File: config.mk
export PLATFORM = asap7
export DESIGN_NAME = mem_access
export DESIGN_NICKNAME = d
export VERILOG_FILES = /design/src/rtl/mem_access.sv
export SDC_FILE = /design/constraint.sdc
export NUM_CORES = 1
export LEC_CHECK = 0
export BUFFER_PORTS_ARGS = -buffer_cell BUFx4_ASAP7_75t_R
export CELL_PAD_IN_SITES_DETAIL_PLACEMENT = 0
export CELL_PAD_IN_SITES_GLOBAL_PLACEMENT = 1
export CORE_AREA = 1.2 1.2 16.1 16.3
export CORNER = TC
export CTS_BUF_LIST = BUFx16f_ASAP7_75t_R
export DETAILED_ROUTE_END_ITERATION = 10
export DIE_AREA = 0 0 17.3 17.5
export PLACE_DENSITY_LB_ADDON = 0.05
export SYNTH_ARGS = -nofsm -noshare
export SYNTH_HDL_FRONTEND = slang
export SYNTH_SLANG_ARGS = --single-unit
File: constraint.sdc
# times in ps, capacitances in fF
create_clock -name clk -period 405 [get_ports clk]
set_input_delay 60.75 -clock clk [delete_from_list [all_inputs] [get_ports clk]]
set_output_delay 60.75 -clock clk [all_outputs]
set_load 5 [all_outputs]
File: src/rtl/mem_access.sv
// mem_access: MEM stage, moves loads/stores byte-serially over the shared 8-bit RAM bus
// Ports:
//   clk, rst                          clock, synchronous active-high reset
//   aluop_i, rd_data_i, rd_addr_i,
//   mem_addr_i, rd_enable_i           EX/MEM fields (held stable while stall_req_o=1)
//   rd_data_o, rd_addr_o, rd_enable_o to MEM/WB
//   stall_req_o                       freezes the pipeline while an access is in flight
//   mem_req_o, mem_gnt_i              arbiter request / grant
//   mem_a_o, mem_wr_o, mem_dout_o     byte address, write strobe, write byte
//   mem_din_i                         read byte, RAM_LAT cycles after its address
//   misalign_o                        misaligned-access pulse
// Optional feature: define MEM_ALIGN_CHECK_EN to reject misaligned H/W accesses
// without touching the bus; otherwise they run byte-serially and misalign_o is 0.
`ifndef OpCodeLen
`define OpCodeLen 8
`define ADD 8'h10
`define LB  8'h01
`define LH  8'h02
`define LW  8'h03
`define LBU 8'h04
`define LHU 8'h05
`define SB  8'h06
`define SH  8'h07
`define SW  8'h08
`endif

module mem_access #(
    parameter int OP_W    = `OpCodeLen,
    parameter int RAM_LAT = 1
) (
    input  logic            clk,
    input  logic            rst,
    input  logic [OP_W-1:0] aluop_i,
    input  logic [31:0]     rd_data_i,
    input  logic [4:0]      rd_addr_i,
    input  logic [31:0]     mem_addr_i,
    input  logic            rd_enable_i,
    output logic [31:0]     rd_data_o,
    output logic [4:0]      rd_addr_o,
    output logic            rd_enable_o,
    output logic            stall_req_o,
    output logic            mem_req_o,
    input  logic            mem_gnt_i,
    output logic [31:0]     mem_a_o,
    output logic            mem_wr_o,
    output logic [7:0]      mem_dout_o,
    input  logic [7:0]      mem_din_i,
    output logic            misalign_o
);
    localparam int PW = 2 * RAM_LAT;
    typedef enum logic [1:0] {IDLE, XFER, DRAIN, DONE} state_t;
    state_t state, next, st;
    logic [15:0] cnt;
    logic [31:0] acc, ld_val;
    logic [RAM_LAT-1:0] pv;
    logic [PW-1:0] pk;
    logic is_load, is_store, is_mem, sgn, mis, last_x, last_d;
    logic [1:0] n_m1;

    assign is_load  = aluop_i inside {`LB, `LH, `LW, `LBU, `LHU};
    assign is_store = aluop_i inside {`SB, `SH, `SW};
    assign is_mem   = is_load | is_store;
    assign sgn      = aluop_i inside {`LB, `LH};
    assign n_m1     = (aluop_i inside {`LW, `SW}) ? 2'd3 : (aluop_i inside {`LH, `LHU, `SH}) ? 2'd1 : 2'd0;
`ifdef MEM_ALIGN_CHECK_EN
    assign mis = is_mem && ((n_m1 == 2'd1 && mem_addr_i[0]) || (n_m1 == 2'd3 && mem_addr_i[1:0] != 2'b00));
`else
    assign mis = 1'b0;
`endif
    assign last_x = cnt == {14'd0, n_m1};
    assign last_d = cnt == 16'(RAM_LAT - 1);
    // Outputs see IDLE during reset so a mid-access reset stops bus writes at once.
    assign st     = rst ? IDLE : state;
    assign ld_val = n_m1 == 2'd0 ? {{24{sgn & acc[7]}}, acc[7:0]} :
                    n_m1 == 2'd1 ? {{16{sgn & acc[15]}}, acc[15:0]} : acc;

    always_ff @(posedge clk)
        state <= rst ? IDLE : next;

    always_comb begin
        next = IDLE;
        if (state == IDLE)
            next = !is_mem ? IDLE : mis ? DONE : mem_gnt_i ? XFER : IDLE;
        else if (state == XFER)
            next = !last_x ? XFER : is_load ? DRAIN : DONE;
        else if (state == DRAIN)
            next = last_d ? DONE : DRAIN;
    end

    // pv/pk carry each load byte's slot index until its data returns RAM_LAT cycles later.
    always_ff @(posedge clk) begin
        if (rst) begin
            cnt <= '0;
            pv  <= '0;
            pk  <= '0;
            acc <= '0;
        end else begin
            cnt <= ((state == XFER && !last_x) || state == DRAIN) ? cnt + 16'd1 : 16'd0;
            pv  <= RAM_LAT'({pv, state == XFER && is_load});
            pk  <= PW'({pk, cnt[1:0]});
            if (state == IDLE)
                acc <= '0;
            else if (pv[RAM_LAT-1])
                acc[{pk[PW-1 -: 2], 3'b000} +: 8] <= mem_din_i;
        end
    end

    always_comb begin
        rd_addr_o   = rd_addr_i;
        rd_data_o   = (st == DONE && is_load) ? ld_val : rd_data_i;
        rd_enable_o = st == IDLE ? rd_enable_i & ~is_mem :
                      st == DONE ? rd_enable_i & is_load & ~mis : 1'b0;
        stall_req_o = !rst && (st == IDLE ? is_mem : st != DONE);
        mem_req_o   = !rst && (st == IDLE ? is_mem & ~mis : (st == XFER || st == DRAIN));
        mem_wr_o    = st == XFER && is_store;
        mem_a_o     = st == XFER ? mem_addr_i + {16'd0, cnt} : 32'd0;
        mem_dout_o  = (st == XFER && is_store) ? rd_data_i[{cnt[1:0], 3'b000} +: 8] : 8'd0;
        misalign_o  = st == DONE && mis;
    end
endmodule

File: asap7_excerpts/config.mk
# Some lines of asap7/config.mk
# A value set with ?= is a default, which the design's own settings replace.
export DONT_USE_CELLS          = *x1p*_ASAP7* *xp*_ASAP7*
export DONT_USE_CELLS          += SDF* ICG*
export MIN_ROUTING_LAYER       ?= M2
export MIN_CLK_ROUTING_LAYER   ?= M4
export MAX_ROUTING_LAYER       ?= M7
File: asap7_excerpts/tech.lef
# Some lines of asap7/lef/asap7_tech_1x_201209.lef
LAYER M1
  TYPE ROUTING ;
  DIRECTION VERTICAL ;
  PITCH 0.036 ;
  WIDTH 0.018 ;
END M1
LAYER M2
  TYPE ROUTING ;
  DIRECTION HORIZONTAL ;
  WIDTH 0.018 ;
  PITCH 0.045 0.036 ;
END M2
LAYER M3
  TYPE ROUTING ;
  DIRECTION VERTICAL ;
  PITCH 0.036 ;
  WIDTH 0.018 ;
END M3
LAYER M4
  TYPE ROUTING ;
  DIRECTION HORIZONTAL ;
  PITCH 0.048 ;
  WIDTH 0.024 ;
END M4
LAYER M5
  TYPE ROUTING ;
  DIRECTION VERTICAL ;
  PITCH 0.048 ;
  WIDTH 0.024 ;
END M5
LAYER M6
  TYPE ROUTING ;
  DIRECTION HORIZONTAL ;
  PITCH 0.064 ;
  WIDTH 0.032 ;
END M6
LAYER M7
  TYPE ROUTING ;
  DIRECTION VERTICAL ;
  PITCH 0.064 ;
  WIDTH 0.032 ;
  TYPE ROUTING ;
  DIRECTION VERTICAL ;
END M7
# Some lines of asap7/lef/asap7sc7p5t_28_R_1x_220121a.lef
SITE asap7sc7p5t
  CLASS CORE ;
  SIZE 0.054 BY 0.270 ;
END asap7sc7p5t
File: asap7_excerpts/setRC.tcl
# Some lines of asap7/setRC.tcl
# kohm/um and fF/um, for estimates until the routed wires are extracted.
set_layer_rc -layer M2 -resistance 4.62311E-02 -capacitance 1.84542E-01
set_layer_rc -layer M3 -resistance 3.63251E-02 -capacitance 1.53955E-01
set_layer_rc -layer M4 -resistance 2.03083E-02 -capacitance 1.89434E-01
set_layer_rc -layer M5 -resistance 1.93005E-02 -capacitance 1.71593E-01
set_layer_rc -layer M6 -resistance 1.18619E-02 -capacitance 1.76146E-01
set_layer_rc -layer M7 -resistance 1.25311E-02 -capacitance 1.47030E-01
set_wire_rc -signal -resistance 3.23151E-02 -capacitance 1.73323E-01
set_wire_rc -clock -resistance 5.13971E-02 -capacitance 1.44549E-01
File: asap7_excerpts/cells.lib
/* Parts of the Liberty data used for synthesis and timing (excerpt, values as in the source). It
   holds, for a selection of cell families, the type with the most instances after synthesis of the
   first run. It also covers part of the worst setup path after synthesis of the first run. Some of
   that path's arcs have their delay table, with only the index points near the path's slews and
   loads. Of an arc's conditions, only those that set its delay on the path are kept. Further tables
   are examples, with their first few index points only. All files have the units and conditions of
   the first. Everything else is left out. */
/* asap7/lib/NLDM/asap7sc7p5t_INVBUF_RVT_TT_nldm_220122.lib.gz */
library (asap7sc7p5t_INVBUF_RVT_TT_nldm_211120) {
  delay_model : table_lookup;
  capacitive_load_unit (1,ff);
  leakage_power_unit : "1pW";
  time_unit : "1ps";
  voltage_unit : "1V";
  nom_temperature : 25;
  nom_voltage : 0.7;
  operating_conditions (PVT_0P7V_25C) {
    process : 1;
    temperature : 25;
    voltage : 0.7;
  }
  lu_table_template (delay_template_7x7_x1) {
    variable_1 : input_net_transition;
    variable_2 : total_output_net_capacitance;
  }
  cell (INVx1_ASAP7_75t_R) {
    area : 0.04374;
    leakage_power () {
      value : 51.1588;
    }
    pin (Y) {
      direction : output;
      function : "!A";
      max_capacitance : 46.08;
      timing () {
        related_pin : "A";
        timing_sense : negative_unate;
        timing_type : combinational;
        cell_fall (delay_template_7x7_x1) {
          index_1 ("10, 20, 40, 80");
          index_2 ("0.72, 1.44, 2.88");
          values ( \
            "7.71302, 10.1596, 14.8368", \
            "10.1061, 13.3743, 18.4017", \
            "13.269, 17.8226, 24.5832", \
            "17.3575, 23.7179, 33.1966" \
          );
        }
      }
    }
    pin (A) {
      direction : input;
      capacitance : 0.619928;
    }
  }
}
/* asap7/lib/NLDM/asap7sc7p5t_OA_RVT_TT_nldm_211120.lib.gz */
library (asap7sc7p5t_OA_RVT_TT_nldm_211120) {
  lu_table_template (delay_template_7x7_x1) {
    variable_1 : input_net_transition;
    variable_2 : total_output_net_capacitance;
  }
  cell (OA211x2_ASAP7_75t_R) {
    area : 0.11664;
    leakage_power () {
      value : 158.446;
    }
    pin (Y) {
      direction : output;
      function : "(A1 * B * C) + (A2 * B * C)";
      max_capacitance : 92.16;
    }
    pin (A1) {
      direction : input;
      capacitance : 0.488092;
    }
    pin (A2) {
      direction : input;
      capacitance : 0.516908;
    }
    pin (B) {
      direction : input;
      capacitance : 0.393812;
    }
    pin (C) {
      direction : input;
      capacitance : 0.404454;
    }
  }
  cell (OA21x2_ASAP7_75t_R) {
    area : 0.10206;
    pin (Y) {
      direction : output;
      function : "(A1 * B) + (A2 * B)";
      max_capacitance : 92.16;
      timing () {
        related_pin : "A2";
        timing_sense : positive_unate;
        timing_type : combinational;
        cell_fall (delay_template_7x7_x1) {
          index_1 ("20, 40");
          index_2 ("1.44, 2.88");
          values ( \
            "28.2634, 31.7266", \
            "34.282, 37.7652" \
          );
        }
      }
    }
    pin (A1) {
      direction : input;
      capacitance : 0.554684;
    }
    pin (A2) {
      direction : input;
      capacitance : 0.584891;
    }
    pin (B) {
      direction : input;
      capacitance : 0.572654;
    }
  }
}
/* asap7/lib/NLDM/asap7sc7p5t_SEQ_RVT_TT_nldm_220123.lib */
library (asap7sc7p5t_SEQ_RVT_TT_nldm_220123) {
  power_lut_template (passive_power_template_7x1) {
    variable_1 : input_transition_time;
  }
  cell (DFFHQNx1_ASAP7_75t_R) {
    area : 0.2916;
    leakage_power () {
      value : 229.737;
    }
    pin (QN) {
      direction : output;
      function : "IQN";
      max_capacitance : 46.08;
    }
    pin (CLK) {
      direction : input;
      capacitance : 0.474736;
      internal_power () {
        when : "(!D * !QN)";
        fall_power (passive_power_template_7x1) {
          index_1 ("5, 10, 20");
          values ( \
            "0.573837, 0.570405, 0.564506" \
          );
        }
      }
    }
    pin (D) {
      direction : input;
      capacitance : 0.558822;
    }
    ff (IQN,IQNN) {
      clocked_on : "CLK";
      next_state : "!D";
    }
  }
}
/* asap7/lib/NLDM/asap7sc7p5t_SIMPLE_RVT_TT_nldm_211120.lib.gz */
library (asap7sc7p5t_SIMPLE_RVT_TT_nldm_211120) {
  lu_table_template (delay_template_7x7_x1) {
    variable_1 : input_net_transition;
    variable_2 : total_output_net_capacitance;
  }
  cell (AND2x2_ASAP7_75t_R) {
    area : 0.08748;
    leakage_power () {
      value : 149.786;
    }
    pin (Y) {
      direction : output;
      function : "(A * B)";
      max_capacitance : 92.16;
    }
    pin (A) {
      direction : input;
      capacitance : 0.483326;
    }
    pin (B) {
      direction : input;
      capacitance : 0.526322;
    }
  }
  cell (MAJx2_ASAP7_75t_R) {
    area : 0.13122;
    pin (Y) {
      direction : output;
      function : "(A * B) + (A * C) + (B * C)";
      max_capacitance : 92.16;
      timing () {
        related_pin : "C";
        timing_sense : positive_unate;
        timing_type : combinational;
        when : "(!A * B)";
        cell_fall (delay_template_7x7_x1) {
          index_1 ("10, 20, 40");
          index_2 ("1.44, 2.88, 5.76");
          values ( \
            "28.7274, 32.2831, 38.1369", \
            "31.6061, 35.1627, 41.0159", \
            "36.8218, 40.3671, 46.2383" \
          );
        }
      }
    }
    pin (A) {
      direction : input;
      capacitance : 0.597618;
    }
    pin (B) {
      direction : input;
      capacitance : 1.12771;
    }
    pin (C) {
      direction : input;
      capacitance : 0.95901;
    }
  }
  cell (NAND2x1_ASAP7_75t_R) {
    area : 0.08748;
    leakage_power () {
      value : 91.2355;
    }
    pin (Y) {
      direction : output;
      function : "(!A) + (!B)";
      max_capacitance : 46.08;
    }
    pin (A) {
      direction : input;
      capacitance : 0.990183;
    }
    pin (B) {
      direction : input;
      capacitance : 0.990331;
    }
  }
  cell (OR5x1_ASAP7_75t_R) {
    area : 0.11664;
    pin (Y) {
      direction : output;
      function : "(A) + (B) + (C) + (D) + (E)";
      max_capacitance : 46.08;
      timing () {
        related_pin : "A";
        timing_sense : positive_unate;
        timing_type : combinational;
        cell_fall (delay_template_7x7_x1) {
          index_1 ("5, 10");
          index_2 ("2.88, 5.76, 11.52");
          values ( \
            "48.6272, 60.4878, 81.0012", \
            "49.4016, 61.2732, 81.7868" \
          );
        }
      }
    }
    pin (A) {
      direction : input;
      capacitance : 0.516661;
    }
    pin (B) {
      direction : input;
      capacitance : 0.469667;
    }
    pin (C) {
      direction : input;
      capacitance : 0.468006;
    }
    pin (D) {
      direction : input;
      capacitance : 0.468636;
    }
    pin (E) {
      direction : input;
      capacitance : 0.505944;
    }
  }
}
# == Yosys cells after proc, flatten, opt, wreduce, memory -nomap -nowiden ==
# Cells that the tools add are included.
# Widths: inputs -> output; s select.
# word_totals
register_bits,53
output_inout_bits,82
word_cells,76
# op_classes
n_addsub,3
eq_ne,16
shifts,3
muxes,21
bitwise_logic,7
reduce_logical,21
# op_table
operator,count
$mux 32,4
$add 32x16->32,1
$bwmux 32,1
$eq 8x3->1 const B,4
$shift 8x7->32 const A,1
$shiftx 32x6->8,1
$shiftx 8x7->32,1
$add 16x1->16 const B,1
$eq 16x2->1,1
$eq 8x2->1 const B,2
$logic_not 16->1,1
$mux 2,6
$mux 1,9
$eq 8x1->1 const B,1
$eq 8x4->1 const B,1
$mux 8,1
$neg 5->7,1
$eq 2x1->1 const B,3
$eq 2x2->1 const B,3
$logic_and 1x1->1,6
$logic_not 2->1,3
$reduce_bool 3->1,2
$reduce_bool 5->1,1
$and 1x1->1,4
other kinds (7),12

# == Logic depth before layout (Yosys ltp) ==
# Gate-level depths: netlist of the first run.
# depth
depth_word,10
depth_mapped,11
depth_no_buf,10

# == Worst setup path after synthesis of the first run ==
# OpenSTA, ideal clock, no wires.
# synth_timing
path_type,flip-flop to output port
from,reg cnt[1]
to,out mem_a_o[22]
t_arrival_ps,379.7
slack_ps,-35.4
path_stages_with_launch,11
path_buffers,1
path_cell_list,DFFHQNx1 INVx1 BUFx2 FAx1 INVx1 MAJx2 MAJx2 AO22x1 AO21x1 OA21x2 OR5x1
# synth_via
elab_chain_len,2
# synth_lines
item,line,rtl
start: declaration,53,logic [15:0] cnt;
start signal: assignment,98,cnt <= ((state == XFER && !last_x) || state == DRAIN) ? cnt + 16'd1 : 16'd0;
$add 32x16->32,116,"mem_a_o = st == XFER ? mem_addr_i + {16'd0, cnt} : 32'd0;"
$mux 32,116,
end: declaration,44,"output logic [31:0] mem_a_o,"
# Every way passes these cells.

# == Worst setup path after layout of the first run ==
# layout_timing
from,reg cnt[0]
to,out mem_a_o[26]
# Same word-level chain as after synthesis.

# == The excerpt's cells in the synthesized netlist of the first run ==
# synth_cell_usage
lib_cell,count,total_area_um2
AND2x2,72,6.299
OA211x2,70,8.165
INVx1,60,2.624
NAND2x1,59,5.161
DFFHQNx1,53,15.455
OA21x2,29,2.960
MAJx2,6,0.787
OR5x1,5,0.583
types not in the excerpt (29),364,38.841
all cells,718,80.875

# == Slew, load and delay along the worst setup path after synthesis of the first run ==
# OpenSTA, ideal clock, no wires.
# synth_launch
path_type,flip-flop to output port
launch_clk_at_ps,0.0
# synth_arcs
lib_cell,pins,edge_in_out,in_slew_ps,fanout,output_load_fF,cell_delay_ps
DFFHQNx1,CLK->QN,rise->rise,0.0,4,2.58,56.3
INVx1,A->Y,rise->fall,34.6,3,1.89,18.6
BUFx2,A->Y,fall->fall,20.7,10,6.95,34.3
FAx1,B->CON,fall->rise,27.6,2,1.56,34.4
INVx1,A->Y,rise->fall,48.6,1,0.96,15.8
MAJx2,C->Y,fall->fall,17.5,1,0.96,29.7
MAJx2,C->Y,fall->fall,11.0,3,1.90,30.1
AO22x1,B1->Y,fall->fall,14.0,4,3.49,38.4
AO21x1,A1->Y,fall->fall,29.0,5,3.19,36.3
OA21x2,A2->Y,fall->fall,25.9,1,0.52,27.8
OR5x1,A->Y,fall->fall,8.6,1,5.00,57.9
# synth_path_end
t_arrival_ps,379.7
required_ps,344.3
slack_ps,-35.4

==> results of run 1 <==
-- final timing paths --
check | startpoint | endpoint | depth (start not counted)
min reg2reg | acc[28]$_SDFFE_PP0P_ | acc[28]$_SDFFE_PP0P_ | 2
min | rst | pk[1]$_SDFF_PP0_ | 2
max | cnt[0]$_SDFF_PP0_ | mem_a_o[26] | 12
max reg2reg | cnt[1]$_SDFF_PP0_ | cnt[15]$_SDFF_PP0_ | 8
-- per-stage QoR --
step	util, %	hold slack [ps]
6_report	49.20	42.77
5_1_grt	49.20	42.01
4_1_cts	48.90	41.49
3_5_place_dp	46.85	81.87
3_3_place_gp	46.85	82.15
2_1_floorplan	-	56.25
-- routing by layer --
metal / vias to the layer above / wire [um] / global-route usage (%)
M1: 2938 / - / -
M2: 4018 / 860 / 18.96
M3: 395 / 1297 / 21.86
M4: 123 / 176 / 2.456
M5: 2 / 110 / 2.572
M6: 2 / 0 / 0
M7: - / 0 / 0
-- worst max-delay path, stage by stage, from the launching register on --
cell      delay, ps
DFFHQNx1         57
INVx2            12
AND2x4           20
FAx1             27
INVx1            16
MAJx2            30
MAJx2            31
AO22x2           35
BUFx3            22
AO211x2          29
AO22x1           28
AO21x1           24
BUFx6f           21
-- layout by cell type (no fill, tap or decap), types with 22 or more instances in the layout --
cell type  count
INVx1         58
OA21x2        29
OA211x2       70
AND2x2        63
AO21x1        38
AND3x1        38
BUFx3         70
BUFx6f        37
NAND2x1       58
BUFx4        130
NOR2x1        41
XNOR2x2       25
DFFHQNx1      53
AND4x1        22
-- registers in the layout, summed over array words and instances, names as in the netlist --
register and flops:
pk 2, state 2, cnt 16, pv 1, acc 32
-- cells by family (layout without fill, tap and decap cells) --
group,after synthesis,count (layout),synth area share (%)
compound gates,219,219,31.73
flops,53,53,19.11
other cells,1,1,0.05408
buf+inv,110,305,7.752
xor+xnor,36,36,7.157
simple gates,292,292,32.97
fa+ha+maj,7,7,1.226
-- final cells by class --
cell class	instances	share of cell area, %
clock buffer	5	1.478
clock inverter	2	0.3494
inverter	60	2.446
multi-input combinational	554	55.54
sequential	53	14.24
tap	110	2.956
tie	1	0.04031
timing repair buffer	238	22.95
-- where the power goes --
part / total (mW) / internal (mW) / switching, mW
Combinational: 0.169 / 0.0855 / 0.0834
Clock: 0.149 / 0.0879 / 0.0607
Sequential: 0.161 / 0.159 / 0.00173
Total: 0.479 / 0.333 / 0.146
-- what timing repair did --
action                                  in CTS  in global routing
endpoints found under the setup margin      27                 50
pin swaps                                   36                 18
hold buffers                                 0                  0
setup buffers                                8                  3
gates resized for setup                     67                 11
==> impl_metrics.ini, run 1 <==
[run_status]
status = finished with violations
violations = negative setup slack

[worst_setup_path]
crit_fanout = 4
crit_type = reg -> out
cp.arrival_ps = 398
required_ps = 344
startpoint_type = register
end_kind = primary output
rrSetupSlack_ps = 14

[global_route]
grt_pass1_wl_um = 3727
grt_max_degree = 33
track_usage_pct = 9.547
grt_overflow_total = 0
grt_pass1_vias = 7207

[synth]
synthFlopType = DFFHQNx1
synth_top_area_share_pct = 19.11
synthTopCellsByArea = DFFHQNx1, OA211x2, AND2x2, NAND2x1, XNOR2x2
yosys_warnings = 1
synth_cells = 718
syn_area_per_cell_sq_um = 0.1126
synthMostInstantiatedCell = AND2x2
async_flop_share_pct = 0
yosys-top-cells-count = AND2x2, OA211x2, INVx1, NAND2x1, DFFHQNx1
ys_seq_elements = 53
synth_area_sq_um = 80.88
seq_area_frac_synth_pct = 19.11
synth_fp_nets = 808
synth.largest_area_cell = DFFHQNx1
ys_types = 37

[route]
drt_iter0_drc = 146
ant_nets = 0
vias_per_cell = 7.310
vias = 7478
routed_wl_um = 2445
wl_per_cell_um = 2.390
route.detailed.drc = 0
dr.pass1.iters = 3

[sta]
min_period_ps = 458.8
min_period_over_period_pct = 113.3
relSlewSlack_pct = 56.46
worst_pin_slew_ps = 139.3
slew_violations = 0
finalSetupViolCount = 26
fin_skew_ps = 2.829
clock.fmax_ghz = 2.180
fin_ws_ps = -53.82
rsz0062_at_grt = yes
setup_tns_ps = -742.0
hold_violations = 0

[placed_design]
portBuffers = 159
gp_congestion = 0.6007
dp_hpwl_um = 2028
place_inst = 1007
pre_cts_ws_ps = -35.69
dpl_cell_area_sq_um = 103.3

[cells_and_area]
multi_input_area_sq_um = 60.26
final_cells = 1023
syn2layout_area_growth_pct = 34.16
register_area_sq_um = 15.45
drive_gt1_share_pct = 55.86
finalInstanceArea_sq_um = 108.5
diodes = 0
nFillCells = 1201
final_nets = 1003

[pwr]
power_density_mw_per_mm2 = 4412
finalPower_uw = 478.7
leakagePower_nw = 124.0
ir_drop_mv = 1.936

[clock_network]
clockRootBuffer = BUFx16f
clock-sinks = 53
cts_max_level = 2
tritoncts = done
insertion_delay_ps = 42
clock_path_buffers = 2
cts-buffers-inserted = 5
clkTransAtPathRegs_ps = 13

[flow_run]
maxCapViolations = 0

[floorplanning]
boundaryPins = 171
core_sq_um = 220.5
rows = 55
start_util_pct = 36.67
die_y_um = 17.50
die_x_um = 17.30
die_area_sq_um = 302.8

[min_path]
hp-class = in -> reg
(Power assumes the default switching activity.)
==> inputs of run 2 (changes only) <==
==> config.mk (replaced) <==
export PLATFORM = asap7
export DESIGN_NAME = mem_access
export DESIGN_NICKNAME = d
export VERILOG_FILES = /design/src/rtl/mem_access.sv
export SDC_FILE = /design/constraint.sdc
export NUM_CORES = 1
export LEC_CHECK = 0
export ABC_AREA = 1
export BUFFER_PORTS_ARGS = -buffer_cell BUFx4_ASAP7_75t_R
export CELL_PAD_IN_SITES_DETAIL_PLACEMENT = 0
export CELL_PAD_IN_SITES_GLOBAL_PLACEMENT = 1
export CORE_AREA = 1.2 1.2 16.6 16.8
export CORNER = TC
export CTS_BUF_LIST = BUFx16f_ASAP7_75t_R
export DETAILED_ROUTE_END_ITERATION = 10
export DIE_AREA = 0 0 17.8 18
export PLACE_DENSITY_LB_ADDON = 0.05
export SKIP_LAST_GASP = 1
export SYNTH_ARGS = -nofsm -noshare
export SYNTH_HDL_FRONTEND = slang
export SYNTH_SLANG_ARGS = --single-unit
==> run 2 against run 1 <==
- the run still ends with negative setup slack unresolved
- global-route usage is 0.48 points lower
- critical endpoint is now mem_a_o[14]
- area after synthesis rose by 7.0%
- clock power grew 14%
- count of clock-buffer cells in the layout increased by 1
- via count is 0.68% lower
- combinational power is 9% lower
- non-clock buffer count fell by 12
- worst hold slack lost 7.2 ps
- critical path type unchanged
- final cell count up 9.7%
- clock skew up 0.54 ps
==> impl_metrics.ini, run 2 <==
[route]
dr.pass1.iters = 4
wl_m4_um = 179
wl_per_cell_um = 2.165
route.detailed.drc = 0
wl_m2_um = 1061
vias_per_cell = 6.619
m3_length_um = 1076
ant_nets = 0
vias = 7427
routed_wl_um = 2429
drt_iter0_drc = 158

[worst_setup_path]
crit_fanout = 4
crit_type = reg -> out
regToRegEndpoint = cnt[15]$_SDFF_PP0_
required_ps = 344
r2r-start = cnt[11]$_SDFF_PP0_
cp_cell_sequence = NOR2x1, FAx1, INVx1, NAND2x1, AOI21x1, AOI21x1, NOR2x1, BUFx3, NOR2x1, XOR2x2, NOR2x1, BUFx6f
cp.arrival_ps = 359
rrSetupSlack_ps = 80
startpoint_type = register
slowest_delay_ps = 56
end_kind = primary output
cpMaxStageDelayCell = DFFHQNx1
crit_top_cell = NOR2x1
worstRegToRegCells = 11

[synth]
synthTopCellsByArea = DFFHQNx1, NAND2x1, NOR2x1, INVx1, OAI21x1
synth.largest_area_cell = DFFHQNx1
synthFlopType = DFFHQNx1
yosys_warnings = 1
synth_cells = 813
ys_types = 33
async_flop_share_pct = 0
synth_top_area_share_pct = 17.85
syn_area_per_cell_sq_um = 0.1065
ys_seq_elements = 53
yosys-top-cells-count = INVx1, NAND2x1, NOR2x1, DFFHQNx1, OAI21x1
synthMostInstantiatedCell = INVx1
synth_area_sq_um = 86.58
synth_fp_nets = 903
seq_area_frac_synth_pct = 17.85

[sta]
fin_skew_ps = 3.367
min_period_ps = 419.5
min_period_over_period_pct = 103.6
worst_pin_slew_ps = 151.8
setup_tns_ps = -65.94
fin_ws_ps = -14.47
slew_violations = 0
relSlewSlack_pct = 52.56
rsz0062_at_grt = yes
hold_violations = 0
finalSetupViolCount = 9
clock.fmax_ghz = 2.384

[clock_network]
clock_path_buffers = 2
ctsHoldBuffers = 0
clkTransAtPathRegs_ps = 15
insertion_delay_ps = 43
clockRootBuffer = BUFx16f
clock-sinks = 53
tritoncts = done
cts-buffers-inserted = 5
cts_max_level = 2

[placed_design]
pre_cts_ws_ps = -29.67
gp_congestion = 0.5626
portBuffers = 159
dp_hpwl_um = 2062
dpl_cell_area_sq_um = 106.9

[pwr]
leakagePower_nw = 119.5
power_density_mw_per_mm2 = 4303
finalPower_uw = 483.5
ir_drop_mv = 2.582

[global_route]
track_usage_pct = 9.064
grt_pass1_vias = 7110
grt_pass1_wl_um = 3730
grt_max_degree = 33
grt_overflow_total = 0

[min_path]
min_to = state[0]$_SDFF_PP0_
hp-start = rst
whs_path_depth = 2
hp-class = in -> reg

[cells_and_area]
regMostFlops = acc
reg_top3 = acc x32, cnt x16
drive_gt1_share_pct = 39.98
finalInstanceArea_sq_um = 112.4
final_nets = 1097
layout_commonest_cell = INVx1
diodes = 0
largest_reg_flops = 32
syn2layout_area_growth_pct = 29.79
final_cell_mix = INVx1, BUFx4, NAND2x1, NOR2x1, BUFx3
final_util_pct = 47.61

[floorplanning]
die_x_um = 17.80
die_y_um = 18
start_util_pct = 36.68
die_area_sq_um = 320.4
core_sq_um = 236.0
boundaryPins = 171
rows = 57

[flow_run]
maxCapViolations = 0

[run_status]
violations = negative setup slack
status = finished with violations
## run 2: critical path, delay by kind of cell (launching register included)
kind	cells	cell delay (ps)
compound gates	2	47
xor+xnor	1	30
fa+ha+maj	1	25
buf+inv	3	63
flops	1	56
simple gates	5	91
## run 2: cell families (layout without fill, tap and decap cells)
logic type               after synthesis  count (layout)  synth area share [%]
AO/OA/AOI/OAI                        228             228                 30.23
XOR/XNOR                              38              38                 7.056
adder cells (fa/ha/maj)                1               1                0.2358
buffers and inverters                193             388                 11.74
flip-flops                            53              53                 17.85
other                                  1               1               0.05052
AND/OR/NAND/NOR                      299             299                 32.84
## run 2: per-stage QoR
stage                     cells  hold slack, ps
after floorplan             813           55.46
after global placement     1090           74.86
after detailed placement   1090           74.61
after CTS                  1116           33.90
after global routing       1122           34.37
final                      1122           35.55
## run 2: cell type report
cell class / instances / area, sq um
Timing Repair Buffer: 226 / 23.33
Clock inverter: 2 / 0.1750
Tap cell: 114 / 3.324
Sequential cell: 53 / 15.45
Clock buffer: 6 / 1.925
Tie cell: 1 / 0.04374
Inverter: 154 / 6.853
Fill cell: 1325 / 123.7
Multi-Input combinational cell: 566 / 61.27
## run 2: worst max path at each step
stage	cells after the start	slack (ps)	start	to
after floorplan	10	11	aluop_i[4]	rd_data_o[24]
after global placement	14	-20	mem_addr_i[0]	mem_a_o[18]
after detailed placement	14	-30	mem_addr_i[0]	mem_a_o[18]
after CTS	12	-22	cnt[0]$_SDFF_PP0_	mem_a_o[14]
after global routing	12	-31	cnt[0]$_SDFF_PP0_	mem_a_o[14]
final	12	-14	cnt[0]$_SDFF_PP0_	mem_a_o[14]
## run 2: repair_timing
item,in CTS,in global routing
setup buffers,18,6
gates resized for setup,38,11
setup endpoints to repair,23,25
pin swaps,30,19
## run 2: report_power, final
group / switching (mW) / internal, mW
registers: 0.00142 / 0.159
clock network: 0.0654 / 0.105
logic: 0.0836 / 0.0693
total: 0.150 / 0.333
## run 2: metal layers
metal / vias up / share of wire [%] / GRT usage, %
M1: 3013 / - / -
M2: 3947 / 44 / 22.18
M3: 346 / 44 / 17.12
M4: 117 / 7.4 / 2.434
M5: 4 / 4.6 / 2.424
M6: 0 / 0 / 0.03836
M7: - / 0 / 0
==> inputs of run 3 (changes only) <==
--- a/config.mk
+++ b/config.mk
@@ -6,7 +6,7 @@
 export NUM_CORES = 1
 export LEC_CHECK = 0
 export ABC_AREA = 1
-export BUFFER_PORTS_ARGS = -buffer_cell BUFx4_ASAP7_75t_R
+export BUFFER_PORTS_ARGS = -buffer_cell BUFx2_ASAP7_75t_R
 export CELL_PAD_IN_SITES_DETAIL_PLACEMENT = 0
 export CELL_PAD_IN_SITES_GLOBAL_PLACEMENT = 1
 export CORE_AREA = 1.2 1.2 16.6 16.8
==> run 3 against run 2 <==
- the run still ends with negative setup slack unresolved
- clock skew increased by 0.40 ps
- first-iteration DRC count shrank 27%
- global-route usage fell by 0.098 points
==> impl_metrics.ini, run 3 (synthesized netlist as in run 2, its figures left out) <==
[cells_and_area]
syn2layout_area_growth_pct = 22.50
nFillCells = 1323
layout_commonest_cell = INVx1
diodes = 0
final_cells = 1106
reg_top3 = acc x32, cnt x16
drive_gt1_share_pct = 39.01
final_nets = 1081
largest_reg_flops = 32
final_util_pct = 44.93
regMostFlops = acc
final_cell_mix = INVx1, BUFx2, NAND2x1, NOR2x1, BUFx3

[pwr]
leakagePower_nw = 106.1
power_density_mw_per_mm2 = 4208
ir_drop_mv = 2.226

[floorplanning]
boundaryPins = 171
rows = 57
die_x_um = 17.80
die_area_sq_um = 320.4
core_sq_um = 236.0
start_util_pct = 36.68
die_y_um = 18

[worst_setup_path]
cp.arrival_ps = 353
startpoint_type = register
crit_type = reg -> out
required_ps = 344
slowest_delay_ps = 56
crit_fanout = 4
cpMaxStageDelayCell = DFFHQNx1
crit_top_cell = NOR2x1
end_kind = primary output
cp_cell_sequence = NOR2x1, FAx1, INVx1, NAND2x1, AOI21x1, AOI21x1, NOR2x1, OAI21x1, NAND2x1, AND2x2, NOR2x1, BUFx3

[sta]
fin_skew_ps = 3.766
clock.fmax_ghz = 2.415
fin_ws_ps = -9.101
relSlewSlack_pct = 46.74
setup_tns_ps = -74.83
worst_pin_slew_ps = 170.4
min_period_over_period_pct = 102.2
hold_violations = 0
slew_violations = 0
finalSetupViolCount = 14
min_period_ps = 414.1
rsz0062_at_grt = yes
whs_ps = 34.31

[route]
wl_m4_um = 164
wl_m2_um = 1053
dr.pass1.iters = 4
ant_nets = 0
wl_per_cell_um = 2.174
drt_iter0_drc = 116
vias_per_cell = 6.774
routed_wl_um = 2404
m3_length_um = 1066
route.detailed.drc = 0
vias = 7492

[clock_network]
ctsHoldBuffers = 0
clock_path_buffers = 2
clkTransAtPathRegs_ps = 13
cts-buffers-inserted = 5
insertion_delay_ps = 44
clock-sinks = 53
cts_max_level = 2
tritoncts = done
clockRootBuffer = BUFx16f

[min_path]
hp-class = in -> reg

[run_status]
violations = negative setup slack
status = finished with violations

[global_route]
grt_overflow_total = 0
grt_max_degree = 42
grt_pass1_wl_um = 3686
grt_pass1_vias = 6994
track_usage_pct = 8.966

[placed_design]
portBuffers = 159
gp_congestion = 0.5603
dp_hpwl_um = 2023
place_inst = 1081

[flow_run]
maxCapViolations = 0
==> run 3: changes by cell type in the layout (fill, tap and decap cells not counted), sizes merged <==
cell and change:
BUF -17, INV +1
==> run 3: path summary, 6_finish.rpt <==
path                   startpoint              endpoint  slack (ps)  cells after the start
max reg2reg     cnt[7]$_SDFF_PP0_    cnt[15]$_SDFF_PP0_          90                     10
max             cnt[0]$_SDFF_PP0_           mem_a_o[18]          -9                     12
min                           rst   state[0]$_SDFF_PP0_          34                      2
min reg2reg  acc[11]$_SDFFE_PP0P_  acc[11]$_SDFFE_PP0P_          77                      2
==> run 3: stage by stage <==
step,worst slack (ps),instance area [sq um],power [mW]
floorplan,11.13,86.58,0.2567
global placement,-12.50,101.8,0.2992
detailed placement,-18.90,101.8,0.2997
CTS,-15.07,105.5,0.4486
global route,-27.10,106.1,0.4601
finish,-9.101,106.1,0.4462
==> run 3: area by class of cell <==
type | instances | area (sq um) | area share [%]
Clock inverter | 3 | 0.1750 | 0.1650
Timing Repair Buffer | 210 | 17.28 | 16.29
Multi-Input combinational cell | 566 | 61.32 | 57.82
Tap cell | 114 | 3.324 | 3.134
Inverter | 154 | 6.838 | 6.448
Sequential cell | 53 | 15.47 | 14.59
Tie cell | 1 | 0.04374 | 0.04124
Clock buffer | 5 | 1.604 | 1.512
==> run 3: per-layer routing <==
| metal | vias to the layer above | GRT usage (%) |
|---|---|---|
| M2 | 4023 | 21.93 |
| M6 | 0 | 0.03836 |
| M1 | 2981 | - |
| M3 | 369 | 16.78 |
| M4 | 115 | 2.434 |
| M7 | - | 0 |
| M5 | 4 | 2.613 |
==> run 3: worst max-delay path: cells and delay by family, from the launching register on <==
kind | cells | cell delay [ps]
AND/OR/NAND/NOR | 6 | 115
AO/OA/AOI/OAI | 3 | 69
buffers and inverters | 2 | 42
flip-flops | 1 | 56
adder cells (fa/ha/maj) | 1 | 25
==> run 3: power breakdown <==
part,leakage (nW),internal (mW),switching (mW),total (mW)
sequential,11.6,0.159,0.00143,0.161
combinational,91.8,0.0539,0.0832,0.137
clock,2.71,0.0874,0.0611,0.148
==> run 3: what timing repair did <==
action | in CTS | in global routing
pin swaps | 21 | 15
endpoints found under the setup margin | 21 | 23
setup buffers | 12 | 5
resized for setup | 32 | 9
